<file path="config.mk">
export PLATFORM = asap7
export DESIGN_NAME = mem_wb_writeback
export DESIGN_NICKNAME = d
export VERILOG_FILES = /design/src/rtl/mem_wb_writeback.sv
export SDC_FILE = /design/constraint.sdc
export NUM_CORES = 1
export LEC_CHECK = 0
export BUFFER_PORTS_ARGS = -buffer_cell BUFx2_ASAP7_75t_R
export CAP_MARGIN = 30
export CORE_UTILIZATION = 30
export CORNER = TC
export DETAILED_ROUTE_END_ITERATION = 7
export GPL_TIMING_DRIVEN = 0
export PLACE_DENSITY = 0.66
export SETUP_SLACK_MARGIN = 50.0
export SYNTH_ARGS = -nofsm -noshare
export SYNTH_HDL_FRONTEND = slang
export SYNTH_SLANG_ARGS = --single-unit
</file>
<file path="constraint.sdc">
# times in ps, capacitances in fF
create_clock -name CLK_WB -period 285 [get_ports CLK_WB]
set_input_delay 57 -clock CLK_WB [delete_from_list [all_inputs] [get_ports CLK_WB]]
set_output_delay 57 -clock CLK_WB [all_outputs]
set_load 1 [all_outputs]
</file>
<file path="src/rtl/mem_wb_writeback.sv">
// MEM/WB pipeline register and writeback driver: selects ALU or load data, drives the
// register-file write port, exports the WB result to forwarding, counts retired instructions.
module mem_wb_writeback #(
  parameter int DATA_W = 32,
  parameter int ADDR_W = 5,
  parameter int CNT_W  = 32
) (
  input  logic              CLK_WB,
  input  logic              RST_WB,
  input  logic              Stall_WB,
  input  logic              Flush_WB,
  input  logic              ValidM,
  input  logic              RegWriteM,
  input  logic              MemtoRegM,
  input  logic [ADDR_W-1:0] WriteRegM,
  input  logic [DATA_W-1:0] ALUOutM,
  input  logic [DATA_W-1:0] ReadDataM,
  output logic [ADDR_W-1:0] A3,
  output logic [DATA_W-1:0] WD3,
  output logic              WE3,
  output logic [DATA_W-1:0] ResultW,
  output logic [ADDR_W-1:0] WriteRegW,
  output logic              RegWriteW,
  output logic [CNT_W-1:0]  RetireCount
);

  logic              valid_w;
  logic              reg_write_w_r;
  logic              memto_reg_w;
  logic [ADDR_W-1:0] write_reg_w;
  logic [DATA_W-1:0] alu_out_w;
  logic [DATA_W-1:0] read_data_w;
  logic [CNT_W-1:0]  retire_count;

  // NOTE: sequential state uses non-blocking assignments so every register samples
  // pre-edge values; the async reset clears all state without waiting for a clock.
  always_ff @(posedge CLK_WB or negedge RST_WB) begin
    if (!RST_WB) begin
      valid_w       <= 1'b0;
      reg_write_w_r <= 1'b0;
      memto_reg_w   <= 1'b0;
      write_reg_w   <= '0;
      alu_out_w     <= '0;
      read_data_w   <= '0;
      retire_count  <= '0;
    end else begin
      // The occupant leaves WB on any non-stalled edge, even when a flush replaces it.
      if (valid_w && !Stall_WB)
        retire_count <= retire_count + CNT_W'(1);

      if (Flush_WB) begin
        valid_w       <= 1'b0;
        reg_write_w_r <= 1'b0;
      end else if (!Stall_WB) begin
        valid_w       <= ValidM;
        reg_write_w_r <= RegWriteM;
        memto_reg_w   <= MemtoRegM;
        write_reg_w   <= WriteRegM;
        alu_out_w     <= ALUOutM;
        read_data_w   <= ReadDataM;
      end
    end
  end

  // Bubbles and $0 never assert a write, so forwarding cannot match on them either.
  assign WE3         = valid_w & reg_write_w_r & (write_reg_w != '0);
  assign ResultW     = memto_reg_w ? read_data_w : alu_out_w;
  assign A3          = write_reg_w;
  assign WD3         = ResultW;
  assign WriteRegW   = write_reg_w;
  assign RegWriteW   = WE3;
  assign RetireCount = retire_count;

endmodule

</file>
<file path="asap7_excerpts/config.mk">
# Excerpt of asap7/config.mk
# The design's config.mk overrides what is set with ?=.
export DONT_USE_CELLS          = *x1p*_ASAP7* *xp*_ASAP7*
export DONT_USE_CELLS          += SDF* ICG*
export MIN_ROUTING_LAYER       ?= M2
export MIN_CLK_ROUTING_LAYER   ?= M4
export MAX_ROUTING_LAYER       ?= M7
</file>
<file path="asap7_excerpts/tech.lef">
# Excerpt of asap7/lef/asap7_tech_1x_201209.lef
LAYER M1
  TYPE ROUTING ;
  DIRECTION VERTICAL ;
  PITCH 0.036 ;
  WIDTH 0.018 ;
END M1
LAYER M2
  TYPE ROUTING ;
  DIRECTION HORIZONTAL ;
  WIDTH 0.018 ;
  PITCH 0.045 0.036 ;
END M2
LAYER M3
  TYPE ROUTING ;
  DIRECTION VERTICAL ;
  PITCH 0.036 ;
  WIDTH 0.018 ;
END M3
LAYER M4
  TYPE ROUTING ;
  DIRECTION HORIZONTAL ;
  PITCH 0.048 ;
  WIDTH 0.024 ;
END M4
LAYER M5
  TYPE ROUTING ;
  DIRECTION VERTICAL ;
  PITCH 0.048 ;
  WIDTH 0.024 ;
END M5
LAYER M6
  TYPE ROUTING ;
  DIRECTION HORIZONTAL ;
  PITCH 0.064 ;
  WIDTH 0.032 ;
END M6
LAYER M7
  TYPE ROUTING ;
  DIRECTION VERTICAL ;
  PITCH 0.064 ;
  WIDTH 0.032 ;
  TYPE ROUTING ;
  DIRECTION VERTICAL ;
END M7
# Excerpt of asap7/lef/asap7sc7p5t_28_R_1x_220121a.lef
SITE asap7sc7p5t
  CLASS CORE ;
  SIZE 0.054 BY 0.270 ;
END asap7sc7p5t
</file>
<file path="asap7_excerpts/setRC.tcl">
# Excerpt of asap7/setRC.tcl
# kohm/um and fF/um, for estimates until the routed wires are extracted.
set_layer_rc -layer M2 -resistance 4.62311E-02 -capacitance 1.84542E-01
set_layer_rc -layer M3 -resistance 3.63251E-02 -capacitance 1.53955E-01
set_layer_rc -layer M4 -resistance 2.03083E-02 -capacitance 1.89434E-01
set_layer_rc -layer M5 -resistance 1.93005E-02 -capacitance 1.71593E-01
set_layer_rc -layer M6 -resistance 1.18619E-02 -capacitance 1.76146E-01
set_layer_rc -layer M7 -resistance 1.25311E-02 -capacitance 1.47030E-01
set_wire_rc -signal -resistance 3.23151E-02 -capacitance 1.73323E-01
set_wire_rc -clock -resistance 5.13971E-02 -capacitance 1.44549E-01
</file>
<file path="asap7_excerpts/cells.lib">
/* An excerpt, not the whole library; the values are those that the flow read. Cells: for some kinds
   of gate, the type with the most instances after synthesis (run 1). It also covers part of the
   worst setup path after synthesis (run 1). Some of that path's arcs have their delay table, with
   only the index points near the path's slews and loads. The other tables are samples, cut to their
   first index points. All files have the units and conditions of the first. Other cells, attributes
   and tables are omitted. */
/* asap7/lib/NLDM/asap7sc7p5t_AO_RVT_TT_nldm_211120.lib.gz */
library (asap7sc7p5t_AO_RVT_TT_nldm_211120) {
  delay_model : table_lookup;
  capacitive_load_unit (1,ff);
  leakage_power_unit : "1pW";
  time_unit : "1ps";
  voltage_unit : "1V";
  nom_temperature : 25;
  nom_voltage : 0.7;
  operating_conditions (PVT_0P7V_25C) {
    process : 1;
    temperature : 25;
    voltage : 0.7;
  }
  lu_table_template (delay_template_7x7_x1) {
    variable_1 : input_net_transition;
    variable_2 : total_output_net_capacitance;
  }
  cell (AOI21x1_ASAP7_75t_R) {
    area : 0.11664;
    pin (Y) {
      direction : output;
      function : "(!A1 * !B) + (!A2 * !B)";
      max_capacitance : 23.04;
      timing () {
        related_pin : "A2";
        timing_sense : negative_unate;
        timing_type : combinational;
        cell_rise (delay_template_7x7_x1) {
          index_1 ("10, 20");
          index_2 ("0.36, 0.72");
          values ( \
            "10.205, 11.6247", \
            "12.4691, 14.1163" \
          );
        }
      }
    }
    pin (A1) {
      direction : input;
      capacitance : 1.11252;
      rise_capacitance : 1.09883;
      fall_capacitance : 1.11252;
    }
    pin (A2) {
      direction : input;
      capacitance : 0.963289;
      rise_capacitance : 0.963289;
      fall_capacitance : 0.962465;
    }
    pin (B) {
      direction : input;
      capacitance : 1.13437;
      rise_capacitance : 1.13437;
      fall_capacitance : 1.1324;
    }
  }
}
/* asap7/lib/NLDM/asap7sc7p5t_INVBUF_RVT_TT_nldm_220122.lib.gz */
library (asap7sc7p5t_INVBUF_RVT_TT_nldm_211120) {
  lu_table_template (delay_template_7x7_x1) {
    variable_1 : input_net_transition;
    variable_2 : total_output_net_capacitance;
  }
  cell (BUFx3_ASAP7_75t_R) {
    area : 0.08748;
    pin (Y) {
      direction : output;
      function : "A";
      max_capacitance : 92.16;
      timing () {
        related_pin : "A";
        timing_sense : positive_unate;
        timing_type : combinational;
        cell_fall (delay_template_7x7_x1) {
          index_1 ("5, 10");
          index_2 ("5.76, 11.52, 23.04");
          values ( \
            "22.6254, 29.2754, 41.9648", \
            "24.3236, 30.9962, 43.6936" \
          );
        }
      }
    }
    pin (A) {
      direction : input;
      capacitance : 0.62959;
      rise_capacitance : 0.62959;
      fall_capacitance : 0.629566;
    }
  }
  cell (INVx1_ASAP7_75t_R) {
    area : 0.04374;
    leakage_power () {
      value : 51.1588;
    }
    pin (Y) {
      direction : output;
      function : "!A";
      max_capacitance : 46.08;
    }
    pin (A) {
      direction : input;
      capacitance : 0.619928;
      rise_capacitance : 0.619928;
      fall_capacitance : 0.619647;
    }
  }
}
/* asap7/lib/NLDM/asap7sc7p5t_SEQ_RVT_TT_nldm_220123.lib */
library (asap7sc7p5t_SEQ_RVT_TT_nldm_220123) {
  lu_table_template (delay_template_7x7) {
    variable_1 : input_net_transition;
    variable_2 : total_output_net_capacitance;
  }
  power_lut_template (passive_power_template_7x1) {
    variable_1 : input_transition_time;
  }
  cell (DFFASRHQNx1_ASAP7_75t_R) {
    area : 0.37908;
    leakage_power () {
      value : 288.555;
    }
    pin (QN) {
      direction : output;
      function : "IQN";
      max_capacitance : 46.08;
      timing () {
        related_pin : "CLK";
        timing_sense : non_unate;
        timing_type : rising_edge;
        cell_fall (delay_template_7x7) {
          index_1 ("5, 10, 20");
          index_2 ("2.88, 5.76");
          values ( \
            "67.2161, 80.6453", \
            "68.9454, 82.3745", \
            "72.3062, 85.7377" \
          );
        }
      }
    }
    pin (CLK) {
      direction : input;
      capacitance : 0.462899;
      rise_capacitance : 0.462899;
      fall_capacitance : 0.461096;
      internal_power () {
        when : "(!D * !RESETN * !SETN * !QN)";
        rise_power (passive_power_template_7x1) {
          index_1 ("5, 10, 20");
          values ( \
            "0.267014, 0.264108, 0.259228" \
          );
        }
      }
    }
    pin (D) {
      direction : input;
      capacitance : 0.561679;
      rise_capacitance : 0.561679;
      fall_capacitance : 0.558755;
    }
    pin (RESETN) {
      direction : input;
      capacitance : 0.73979;
      rise_capacitance : 0.73979;
      fall_capacitance : 0.737324;
    }
    pin (SETN) {
      direction : input;
      capacitance : 1.07945;
      rise_capacitance : 1.07724;
      fall_capacitance : 1.07945;
    }
    ff (IQN,IQNN) {
      clear : "!SETN";
      clocked_on : "CLK";
      next_state : "!D";
      preset : "!RESETN";
    }
  }
}
/* asap7/lib/NLDM/asap7sc7p5t_SIMPLE_RVT_TT_nldm_211120.lib.gz */
library (asap7sc7p5t_SIMPLE_RVT_TT_nldm_211120) {
  lu_table_template (delay_template_7x7_x1) {
    variable_1 : input_net_transition;
    variable_2 : total_output_net_capacitance;
  }
  cell (NOR2x1_ASAP7_75t_R) {
    area : 0.08748;
    leakage_power () {
      value : 82.0628;
    }
    pin (Y) {
      direction : output;
      function : "(!A * !B)";
      max_capacitance : 46.08;
    }
    pin (A) {
      direction : input;
      capacitance : 1.00136;
      rise_capacitance : 0.963743;
      fall_capacitance : 1.00136;
    }
    pin (B) {
      direction : input;
      capacitance : 1.01718;
      rise_capacitance : 1.01718;
      fall_capacitance : 1.01471;
    }
  }
  cell (OR2x2_ASAP7_75t_R) {
    area : 0.08748;
    pin (Y) {
      direction : output;
      function : "(A) + (B)";
      max_capacitance : 92.16;
      timing () {
        related_pin : "A";
        timing_sense : positive_unate;
        timing_type : combinational;
        cell_fall (delay_template_7x7_x1) {
          index_1 ("20, 40");
          index_2 ("1.44, 2.88");
          values ( \
            "27.2694, 30.695", \
            "31.9169, 35.3714" \
          );
        }
      }
    }
    pin (A) {
      direction : input;
      capacitance : 0.506717;
      rise_capacitance : 0.495458;
      fall_capacitance : 0.506717;
    }
    pin (B) {
      direction : input;
      capacitance : 0.520764;
      rise_capacitance : 0.520764;
      fall_capacitance : 0.519559;
    }
  }
  cell (OR4x1_ASAP7_75t_R) {
    area : 0.10206;
    pin (Y) {
      direction : output;
      function : "(A) + (B) + (C) + (D)";
      max_capacitance : 46.08;
      timing () {
        related_pin : "C";
        timing_sense : positive_unate;
        timing_type : combinational;
        cell_fall (delay_template_7x7_x1) {
          index_1 ("5, 10, 20");
          index_2 ("0.72, 1.44, 2.88, 5.76");
          values ( \
            "35.9731, 40.037, 46.6531, 57.6871", \
            "37.0221, 41.0928, 47.6996, 58.7343", \
            "39.0437, 43.1296, 49.7185, 60.7637" \
          );
        }
      }
    }
    pin (A) {
      direction : input;
      capacitance : 0.596175;
      rise_capacitance : 0.596175;
      fall_capacitance : 0.592498;
    }
    pin (B) {
      direction : input;
      capacitance : 0.551855;
      rise_capacitance : 0.541074;
      fall_capacitance : 0.551855;
    }
    pin (C) {
      direction : input;
      capacitance : 0.547777;
      rise_capacitance : 0.537029;
      fall_capacitance : 0.547777;
    }
    pin (D) {
      direction : input;
      capacitance : 0.567232;
      rise_capacitance : 0.554792;
      fall_capacitance : 0.567232;
    }
  }
}
</file>
# The excerpt's cells in the synthesized netlist (run 1)
# synth_cells_by_type
cell_type	count	total_area_um2
DFFASRHQNx1	104	39.424
NOR2x1	76	6.648
INVx1	72	3.149
OR4x1	11	1.123
AOI21x1	6	0.700
OR2x2	5	0.437
BUFx3	1	0.087
other types (18)	253	23.590
total	528	75.160

# Worst setup path after synthesis (run 1), arc by arc
# OpenSTA, ideal clock, no wires.
# synth_launch
path_kind	reg-to-reg
launch_clock_arrival_ps	0.0
# synth_arcs
cell_type	arc	edge_in_out	in_slew_ps	output_load_fF	arc_delay_ps
DFFASRHQNx1	CLK -> QN	rise -> fall	0.0	2.89	65.5
OR5x2	B -> Y	fall -> fall	38.2	4.00	66.1
OR3x2	A -> Y	fall -> fall	29.7	3.83	45.6
OR2x2	A -> Y	fall -> fall	22.8	0.63	26.0
BUFx3	A -> Y	fall -> fall	8.6	6.04	24.2
OR4x1	C -> Y	fall -> fall	18.1	1.53	43.1
AOI21x1	A2 -> Y	fall -> rise	19.9	0.56	13.4
# synth_capture
arrival_time_ps	284.0
required_time_ps	258.8
slack_ps	-25.2

==> results.json, run 1 <==
{
  "synth_top_cell_area_share": 0.525,
  "crit_chain": "BUFx6f > BUFx3 > OA21x2 > BUFx2 > BUFx2",
  "required_ps": 228,
  "drive_above_1_share": 0.509,
  "power_density_mw_per_mm2": 10600,
  "via_per_inst": 5.72,
  "synth_comb_area_leader": "simple AND/OR/NAND/NOR gates",
  "ys_top_cells_by_area": "DFFASRHQNx1, NOR2x1, AO21x1, BUFx2, OA21x2",
  "crit_path_frequent_cell": "BUFx2",
  "cts-root-buf": "BUFx4",
  "fillCellCount": 1241,
  "worst_ir_drop_vdd_mv": 2.89,
  "syn_avg_cell_area_um2": 0.142,
  "synth_fa_ha_area_frac": 0,
  "route.vias.total": 6149,
  "yosys_warnings": 1,
  "grt_remaining_overflow": 0,
  "drtIter0Drc": 105,
  "nNetsFinal": 1030,
  "layoutNonFillerInstCount": 1075,
  "drc": 0,
  "place_area_um2": 97.3,
  "die_w_um": 17.8,
  "cpPeakStageDelay_ps": 69,
  "firstDrtPassIters": 4,
  "leakage_nw": 83.1,
  "port_buffers": 183,
  "rr_worst_depth": 6,
  "initial_utilization": 0.304,
  "yosysMostFrequentCell": "DFFASRHQNx1",
  "synth-simple-area-share": 0.184,
  "cp_slowest_cell": "DFFASRHQNx1",
  "critPathCaptureType": "output pin",
  "insertion_delay_ps": 69,
  "htreeDepth": 3,
  "violations": "negative setup slack",
  "min_period_ps": 323,
  "cp_num_buf_inv": 4,
  "num_rows": 58,
  "period_share": 1.13,
  "worst_slack_ps": -38.1,
  "dpl.cell_count": 932,
  "synthFlopType": "DFFASRHQNx1",
  "grt_pass1_wl_mm": 2.91,
  "ys_types": 25,
  "syn_area_um2": 75.2,
  "whs_ps": 4.65,
  "clock_sinks": 104,
  "ant_nets": 0,
  "arrival_ps": 266,
  "maxCapViolations": 0,
  "synth_compound_area_frac": 0.151,
  "core_area_um2": 247,
  "synth_seq_cells": 104,
  "yosys.area.top_type": "DFFASRHQNx1",
  "synthXorXnorAreaFrac": 0.0372,
  "async_flop_share": 1.00,
  "clock_skew_ps": 5.63,
  "outcome": "finished, violations left",
  "finalInstanceArea_um2": 113,
  "rsz0062_at_grt": "true",
  "grt_pass1_vias": 5676,
  "wire_per_inst_um": 1.79,
  "clkTransAtPathRegs_ps": 32,
  "cts_tree": "done",
  "cp_max_fo": 10,
  "cts_buffers": 9,
  "rrSetupSlack_ps": -13,
  "die_area_um2": 318,
  "relSlewSlack": 0.598,
  "setup_viol": 83,
  "antenna_cells": 0,
  "cp-start-kind": "flop",
  "min_path_cells": 2,
  "drt-total-wl_mm": 1.93,
  "grt_max_degree": 41,
  "die_h_um": 17.8,
  "finalHoldViolCount": 0,
  "syn_to_final_growth_pct": 50.4,
  "path_delay_family": "buffers and inverters",
  "ios": 184,
  "hold_class": "primary input to flop",
  "drv_slew": 0,
  "clock.fmax_mhz": 3100,
  "worst-slew-pin-transition_ps": 129,
  "grtUsageTotal": 0.0716,
  "crit_cells": 5,
  "clk_path_buf_depth": 2,
  "ys_seq_area_frac": 0.525,
  "gp_congestion": 0.527,
  "synthCells": 528,
  "ys_top_cells_by_count": "DFFASRHQNx1, NOR2x1, INVx1",
  "dp_hpwl_mm": 1.39,
  "path_class": "flop to output pin"
}
routing by layer:
layer	GRT usage	vias to the layer above	wire length [µm]
M1	-	2361	-
M2	0.161	3303	742
M3	0.134	379	903
M4	0.0303	106	188
M5	0.0297	0	94
M6	0	0	0
M7	0	-	0
metrics by stage:
step | total power (W) | worst slack (ps) | util | setup TNS [ps]
finish | 0.00119 | -38.1 | 0.458 | -1863
global route | 0.00124 | -50.7 | 0.458 | -2688
CTS | 0.00118 | -41.6 | 0.437 | -2008
detailed placement | 0.000863 | -49.2 | 0.394 | -658
global placement | 0.000858 | -48.5 | 0.391 | -635
floorplan | 0.000714 | -21.6 | - | -169
power by group:
part	switching [W]	leakage [nW]	internal [W]	total [W]
Clock	0.000162	2.10	0.0000833	0.000245
Sequential	0.0000444	18.0	0.000416	0.000460
Combinational	0.000201	63.0	0.000287	0.000488
worst reg2reg max path, stage delays in order, from the launching register on:
cell	delay [ps]
DFFASRHQNx1	70
OR5x2	62
OR3x2	42
OR2x2	28
BUFx6f	21
OR4x1	43
XNOR2x1	14
state kept, by name, indices dropped and copies added, names as in the netlist:
name,flops
alu_out_w,32
valid_w,1
read_data_w,32
RetireCount,32
reg_write_w_r,1
A3,5
memto_reg_w,1
area by class of cell:
class                   count  area, µm²  share of cell area
tie cells                 104       4.55              0.0403
inverters                  72       3.56              0.0315
flip-flops and latches    104       39.4               0.349
repair buffers            312       26.5               0.234
plain buffers              62       5.32              0.0471
clock buffers              10       1.09             0.00968
well taps                 116       3.38              0.0299
multi-input cells         289       28.4               0.251
clock inverters             6      0.846             0.00748
kinds of logic after synthesis:
kind of cell    after synthesis
simple gates                153
buf+inv                     134
other cells                   1
flops                       104
compound gates              119
xor+xnor                     17
worst paths after layout:
kind / end / start
max in group asynchronous: RetireCount[3] / RST_WB
min reg2reg: RetireCount[17] / RetireCount[17]
min: alu_out_w[26] / ALUOutM[26]
max: WD3[5] / memto_reg_w
min in group asynchronous: read_data_w[10] / RST_WB
max reg2reg: RetireCount[28] / valid_w
layout by cell type, fill, tap and decap left out, types with 11 or more instances in the layout:
cell type      n
AO21x1        70
TIEHIx1      104
XNOR2x2       12
NOR2x1        73
OR3x1         12
BUFx3        117
BUFx6f        24
OR4x1         11
NAND2x1       32
INVx1         45
BUFx2        227
DFFASRHQNx1  104
INVx2         26
OA21x2        36
timing repair:
item | CTS | global route
endpoints found under the hold margin | 16 | 41
hold buffers | 9 | 41
pin swaps | 20 | 12
setup buffers | 62 | 14
resized for setup | 102 | 27
endpoints found under the setup margin | 131 | 133
cloned | 0 | 1
No activity file was read; power rests on OpenSTA's default activity.
==> inputs of run 2 (changes only) <==
Settings changed: CORE_UTILIZATION 30 to 49, CTS_BUF_LIST set to BUFx8_ASAP7_75t_R, PLACE_DENSITY 0.66 to 0.91.
==> run 2 against run 1 <==
  * The flow still finishes with violations (negative setup slack)
  * Core utilization increased by 26 points
  * Final cell count decreased by 8.8%
  * Combinational power decreased by 4.1%
  * Largest cell class unchanged
  * Count of clock-buffer cells in the layout unchanged
  * Sequential share of layout area increased by 1.8 points
  * Wire length decreased by 7.3%
  * Non-clock buffer count decreased by 69
  * First-iteration DRC count increased by 29%
==> results.json, run 2 (synthesized netlist as in run 1, its figures left out) <==
{
  "clock.fmax_mhz": 3250,
  "grt_max_degree": 48,
  "nNetsFinal": 961,
  "die_h_um": 14.4,
  "relSlewSlack": 0.773,
  "finalInstanceArea_um2": 107,
  "clk_path_buf_depth": 2,
  "required_ps": 228,
  "antenna_cells": 0,
  "worst-slew-pin-transition_ps": 72.5,
  "path_delay_family": "buffers and inverters",
  "min_period_ps": 307,
  "cpPeakStageDelay_ps": 65,
  "route.vias.total": 5931,
  "critPathCaptureType": "output pin",
  "insertion_delay_ps": 55,
  "ant_nets": 0,
  "cts-root-buf": "BUFx8",
  "p_clk_frac": 0.224,
  "drtIter0Drc": 135,
  "cp_max_fo": 10,
  "path_class": "flop to output pin",
  "via_per_inst": 6.05,
  "clkTransAtPathRegs_ps": 20,
  "grt_pass1_wl_mm": 2.68,
  "setup_viol": 75,
  "drc": 0,
  "dp_hpwl_mm": 1.27,
  "p_int_w": 0.000818,
  "cts_tree": "done",
  "cts_buffers": 9,
  "hold_class": "primary input to async pin",
  "fillCellCount": 685,
  "wire_per_inst_um": 1.83,
  "worst_slack_ps": -22.4,
  "fin_util": 0.718,
  "grt_pass1_vias": 5482,
  "initial_utilization": 0.502,
  "combinationalPowerShare": 0.389,
  "place_area_um2": 96.7,
  "drt-total-wl_mm": 1.79,
  "port_buffers": 183,
  "drive_above_1_share": 0.462,
  "clock_sinks": 104,
  "period_share": 1.08,
  "cp_slowest_cell": "DFFASRHQNx1",
  "crit_chain": "BUFx6f > BUFx12f > NAND2x1 > OA21x2 > BUFx2 > BUFx2",
  "num_rows": 45,
  "violations": "negative setup slack",
  "crit_path_frequent_cell": "BUFx2",
  "whs_ps": 12.7,
  "maxCapViolations": 0,
  "clock_skew_ps": 3.65,
  "gp_congestion": 0.579,
  "final_cell_mix": "BUFx2, DFFASRHQNx1, TIEHIx1, BUFx3, NOR2x1",
  "cp_num_buf_inv": 4,
  "grtUsageTotal": 0.100,
  "layout_commonest_cell": "BUFx2",
  "ios": 184,
  "core_area_um2": 150,
  "firstDrtPassIters": 4,
  "p_seq_frac": 0.387,
  "cp-start-kind": "flop",
  "rsz0062_at_grt": "true",
  "outcome": "finished, violations left",
  "netSwitchingPower_w": 0.000385,
  "leakage_nw": 78.6,
  "die_area_um2": 207,
  "swShare": 0.320,
  "worst_ir_drop_vdd_mv": 4.31,
  "finalHoldViolCount": 0,
  "arrival_ps": 250,
  "htreeDepth": 3,
  "grt_remaining_overflow": 0,
  "syn_to_final_growth_pct": 43.0,
  "power_density_mw_per_mm2": 11200,
  "drv_slew": 0,
  "die_w_um": 14.4
}
==> run 2: cell count changes in the layout (fill, tap and decap cells not counted), moves of 9 or more <==
cell | before | now
BUFx2 | 227 | 191
BUFx3 | 117 | 82
BUFx4 | 9 | 0
BUFx8 | 1 | 10
INVx1 | 45 | 59
INVx2 | 26 | 14
==> run 2: stage by stage <==
step / worst slack [ps] / total power (W) / instances / TNS, ps
2_1_floorplan: -21.6 / 0.000714 / 631 / -169
3_3_place_gp: -48.8 / 0.000853 / 904 / -632
3_5_place_dp: -50.2 / 0.000861 / 906 / -661
4_1_cts: -20.6 / 0.00117 / 959 / -751
5_1_grt: -29.9 / 0.00124 / 980 / -1436
6_report: -22.4 / 0.00120 / 980 / -796
==> run 2: cell type report <==
cell class	count	area, µm²	share of cell area
clock inverters	6	0.408	0.00380
plain buffers	62	5.35	0.0498
multi-input cells	289	28.7	0.267
well taps	90	2.62	0.0244
inverters	72	3.35	0.0312
tie cells	104	4.55	0.0423
flip-flops and latches	104	39.4	0.367
clock buffers	10	1.75	0.0163
repair buffers	243	21.3	0.198
==> run 2: repair_timing <==
action | CTS | global route
hold endpoints to repair | 9 | 0
pin swaps | 18 | 16
setup buffers | 34 | 21
endpoints found under the setup margin | 99 | 111
gates cloned | 2 | 0
hold buffers | 1 | 0
resized for setup | 69 | 45
==> run 2: worst paths after layout <==
| check | startpoint | to | slack, ps | depth (start not counted) |
|---|---|---|---|---|
| max in group asynchronous | RST_WB | RetireCount[0] | 190 | 3 |
| hold reg to reg | RetireCount[17] | RetireCount[17] | 64 | 1 |
| setup reg to reg | RetireCount[2] | RetireCount[10] | -14 | 6 |
| hold / removal | RST_WB | read_data_w[7] | 13 | 2 |
| min in group CLK_WB | Flush_WB | valid_w | 15 | 2 |
| setup / recovery | memto_reg_w | WD3[10] | -22 | 6 |
==> run 2: power by group through the flow <==
stage	clock network (W)	logic (W)	registers, W
after floorplan	0	0.000239	0.000475
after global placement	0	0.000371	0.000482
after detailed placement	0	0.000379	0.000482
after CTS	0.000272	0.000429	0.000467
after global routing	0.000285	0.000490	0.000469
final	0.000270	0.000468	0.000466
==> run 2: routing by layer <==
layer,GRT usage,wire length (µm),share of wire
M2,0.221,581,0.32
M4,0.0364,228,0.13
M6,0,0,0
M7,0,0,0
M3,0.194,873,0.49
M5,0.0430,106,0.059
==> inputs of run 3 (changes only) <==
Settings changed: CELL_PAD_IN_SITES_DETAIL_PLACEMENT set to 0, CELL_PAD_IN_SITES_GLOBAL_PLACEMENT set to 2, CORE_UTILIZATION 49 to 31, SETUP_SLACK_MARGIN 50.0 to 5.0.
==> run 3 against run 2 <==
  * The flow still finishes with violations (negative setup slack)
  * Total power down 3.7%
  * Setup slack worse by 3.7 ps
  * Global-route usage down 2.9 points
  * Fmax down 1.2%
  * Clock skew down 0.19 ps
  * Critical path type unchanged
  * Critical endpoint is now WD3[0]
==> results.json, run 3 (synthesized netlist as in run 1, its figures left out) <==
{
  "cp_max_fo": 8,
  "worstSetupStartpoint": "memto_reg_w",
  "arrival_ps": 254,
  "ios": 184,
  "drtIter0Drc": 82,
  "drv_slew": 0,
  "hold_class": "primary input to async pin",
  "dp_hpwl_mm": 1.37,
  "via_per_inst": 5.83,
  "clk_path_buf_depth": 2,
  "cp-start-kind": "flop",
  "critPathCaptureType": "output pin",
  "initial_utilization": 0.315,
  "grtUsageTotal": 0.0710,
  "worst-slew-pin-transition_ps": 77.7,
  "drt-total-wl_mm": 1.79,
  "setup_viol": 68,
  "syn_to_final_growth_pct": 36.8,
  "netSwitchingPower_w": 0.000383,
  "cts_tree": "done",
  "gp_congestion": 0.532,
  "min_period_ps": 311,
  "multi_input_area_um2": 28.5,
  "die_area_um2": 309,
  "firstDrtPassIters": 3,
  "wl_m3_um": 783,
  "wire_per_inst_um": 1.86,
  "worstReg2RegStart": "RetireCount[2]",
  "drc": 0,
  "grt_pass1_vias": 5446,
  "fillCellCount": 1254,
  "tns_ps": -1039,
  "grt_remaining_overflow": 0,
  "nNetsFinal": 922,
  "clock.fmax_mhz": 3210,
  "relSlewSlack": 0.757,
  "route.m4.wl_um": 198,
  "required_ps": 228,
  "path_class": "flop to output pin",
  "die_w_um": 17.6,
  "rsz0062_at_grt": "true",
  "violations": "negative setup slack",
  "m2Wirelength_um": 676,
  "worst_slack_ps": -26.1,
  "clock_sinks": 104,
  "period_share": 1.09,
  "p_clk_frac": 0.238,
  "p_int_w": 0.000775,
  "drive_above_1_share": 0.415,
  "clkTransAtPathRegs_ps": 20,
  "swShare": 0.331,
  "grt_pass1_wl_mm": 2.78,
  "dpl.cell_count": 930,
  "maxCapViolations": 0,
  "antenna_cells": 0,
  "cts-root-buf": "BUFx8",
  "die_h_um": 17.6,
  "htreeDepth": 3,
  "route.vias.total": 5627,
  "core_area_um2": 239,
  "clock_skew_ps": 3.46,
  "layoutNonFillerInstCount": 965,
  "grt_max_degree": 46,
  "power_density_mw_per_mm2": 11300,
  "leakage_nw": 69.0,
  "port_buffers": 183,
  "combinationalPowerShare": 0.356,
  "layout_commonest_cell": "BUFx2",
  "ant_nets": 0,
  "final_cell_mix": "BUFx2, DFFASRHQNx1, TIEHIx1, NOR2x1, INVx1",
  "outcome": "finished, violations left",
  "finalHoldViolCount": 0,
  "p_seq_frac": 0.405,
  "cts_buffers": 9,
  "num_rows": 57,
  "register_area_um2": 39.4,
  "worst_ir_drop_vdd_mv": 3.02,
  "insertion_delay_ps": 56
}
## run 3: changes by cell type in the layout (fill, tap and decap cells not counted), moves of 3 or more
cell	before	now
BUFx3	82	36
BUFx2	191	216
BUFx6f	25	9
INVx1	59	73
INVx2	14	2
INVx3	5	0
NOR2x1	72	76
NOR2x2	4	0
INVx5	0	3
## run 3: per-stage QoR
step / hold WS, ps / instance area, µm² / worst slack [ps] / power, W / utilization
4_1_cts: 1.31 / 102 / -28.0 / 0.00116 / 0.427
2_1_floorplan: 35.8 / 79.7 / -21.6 / 0.000713 / -
3_5_place_dp: 65.4 / 97.3 / -51.2 / 0.000861 / 0.408
3_3_place_gp: 64.5 / 96.4 / -50.3 / 0.000856 / 0.404
6_report: 1.21 / 103 / -26.1 / 0.00116 / 0.431
5_1_grt: 1.12 / 103 / -35.0 / 0.00121 / 0.431
## run 3: routing by layer
metal,vias to the layer above,GRT usage,part of all wire
M1,2144,-,-
M6,0,0,0
M4,106,0.0296,0.11
M2,3047,0.159,0.38
M5,0,0.0364,0.075
M3,330,0.128,0.44
M7,-,0,0
## run 3: layout make-up
| cell class | count | share of cell area |
|---|---|---|
| plain buffers | 60 | 0.0491 |
| clock buffers | 9 | 0.0153 |
| flip-flops and latches | 104 | 0.383 |
| well taps | 114 | 0.0323 |
| repair buffers | 206 | 0.162 |
| inverters | 72 | 0.0306 |
| clock inverters | 7 | 0.00567 |
| multi-input cells | 289 | 0.277 |
| tie cells | 104 | 0.0442 |
## run 3: power groups by stage
| stage | Combinational, W | Sequential, W | Clock (W) |
|---|---|---|---|
| floorplan | 0.000238 | 0.000475 | 0 |
| global placement | 0.000373 | 0.000483 | 0 |
| detailed placement | 0.000379 | 0.000482 | 0 |
| CTS | 0.000405 | 0.000469 | 0.000283 |
| global route | 0.000437 | 0.000474 | 0.000294 |
| finish | 0.000413 | 0.000470 | 0.000276 |
## run 3: path summary, 6_finish.rpt
path,to,slack [ps],cells after the start
worst min register to register,RetireCount[17],65,1
min in group CLK_WB,valid_w,13,2
max in group asynchronous,A3[0],162,3
worst max register to register,RetireCount[31],-8,6
worst max-delay path,WD3[0],-26,6
worst min-delay path,read_data_w[9],1,1
## run 3: timing repair
action,CTS,global route
setup buffers,19,0
gates cloned,1,1
resized for setup,28,25
pin swaps,12,5
hold buffers,0,0
setup endpoints to repair,86,75
## run 3: worst max-delay path, cell delays in order, from the launching register on
cell and delay [ps]:
DFFASRHQNx1 67, BUFx6f 31, BUFx3 26, NAND2x1 14, OA21x2 24, BUFx2 18
BUFx2 18
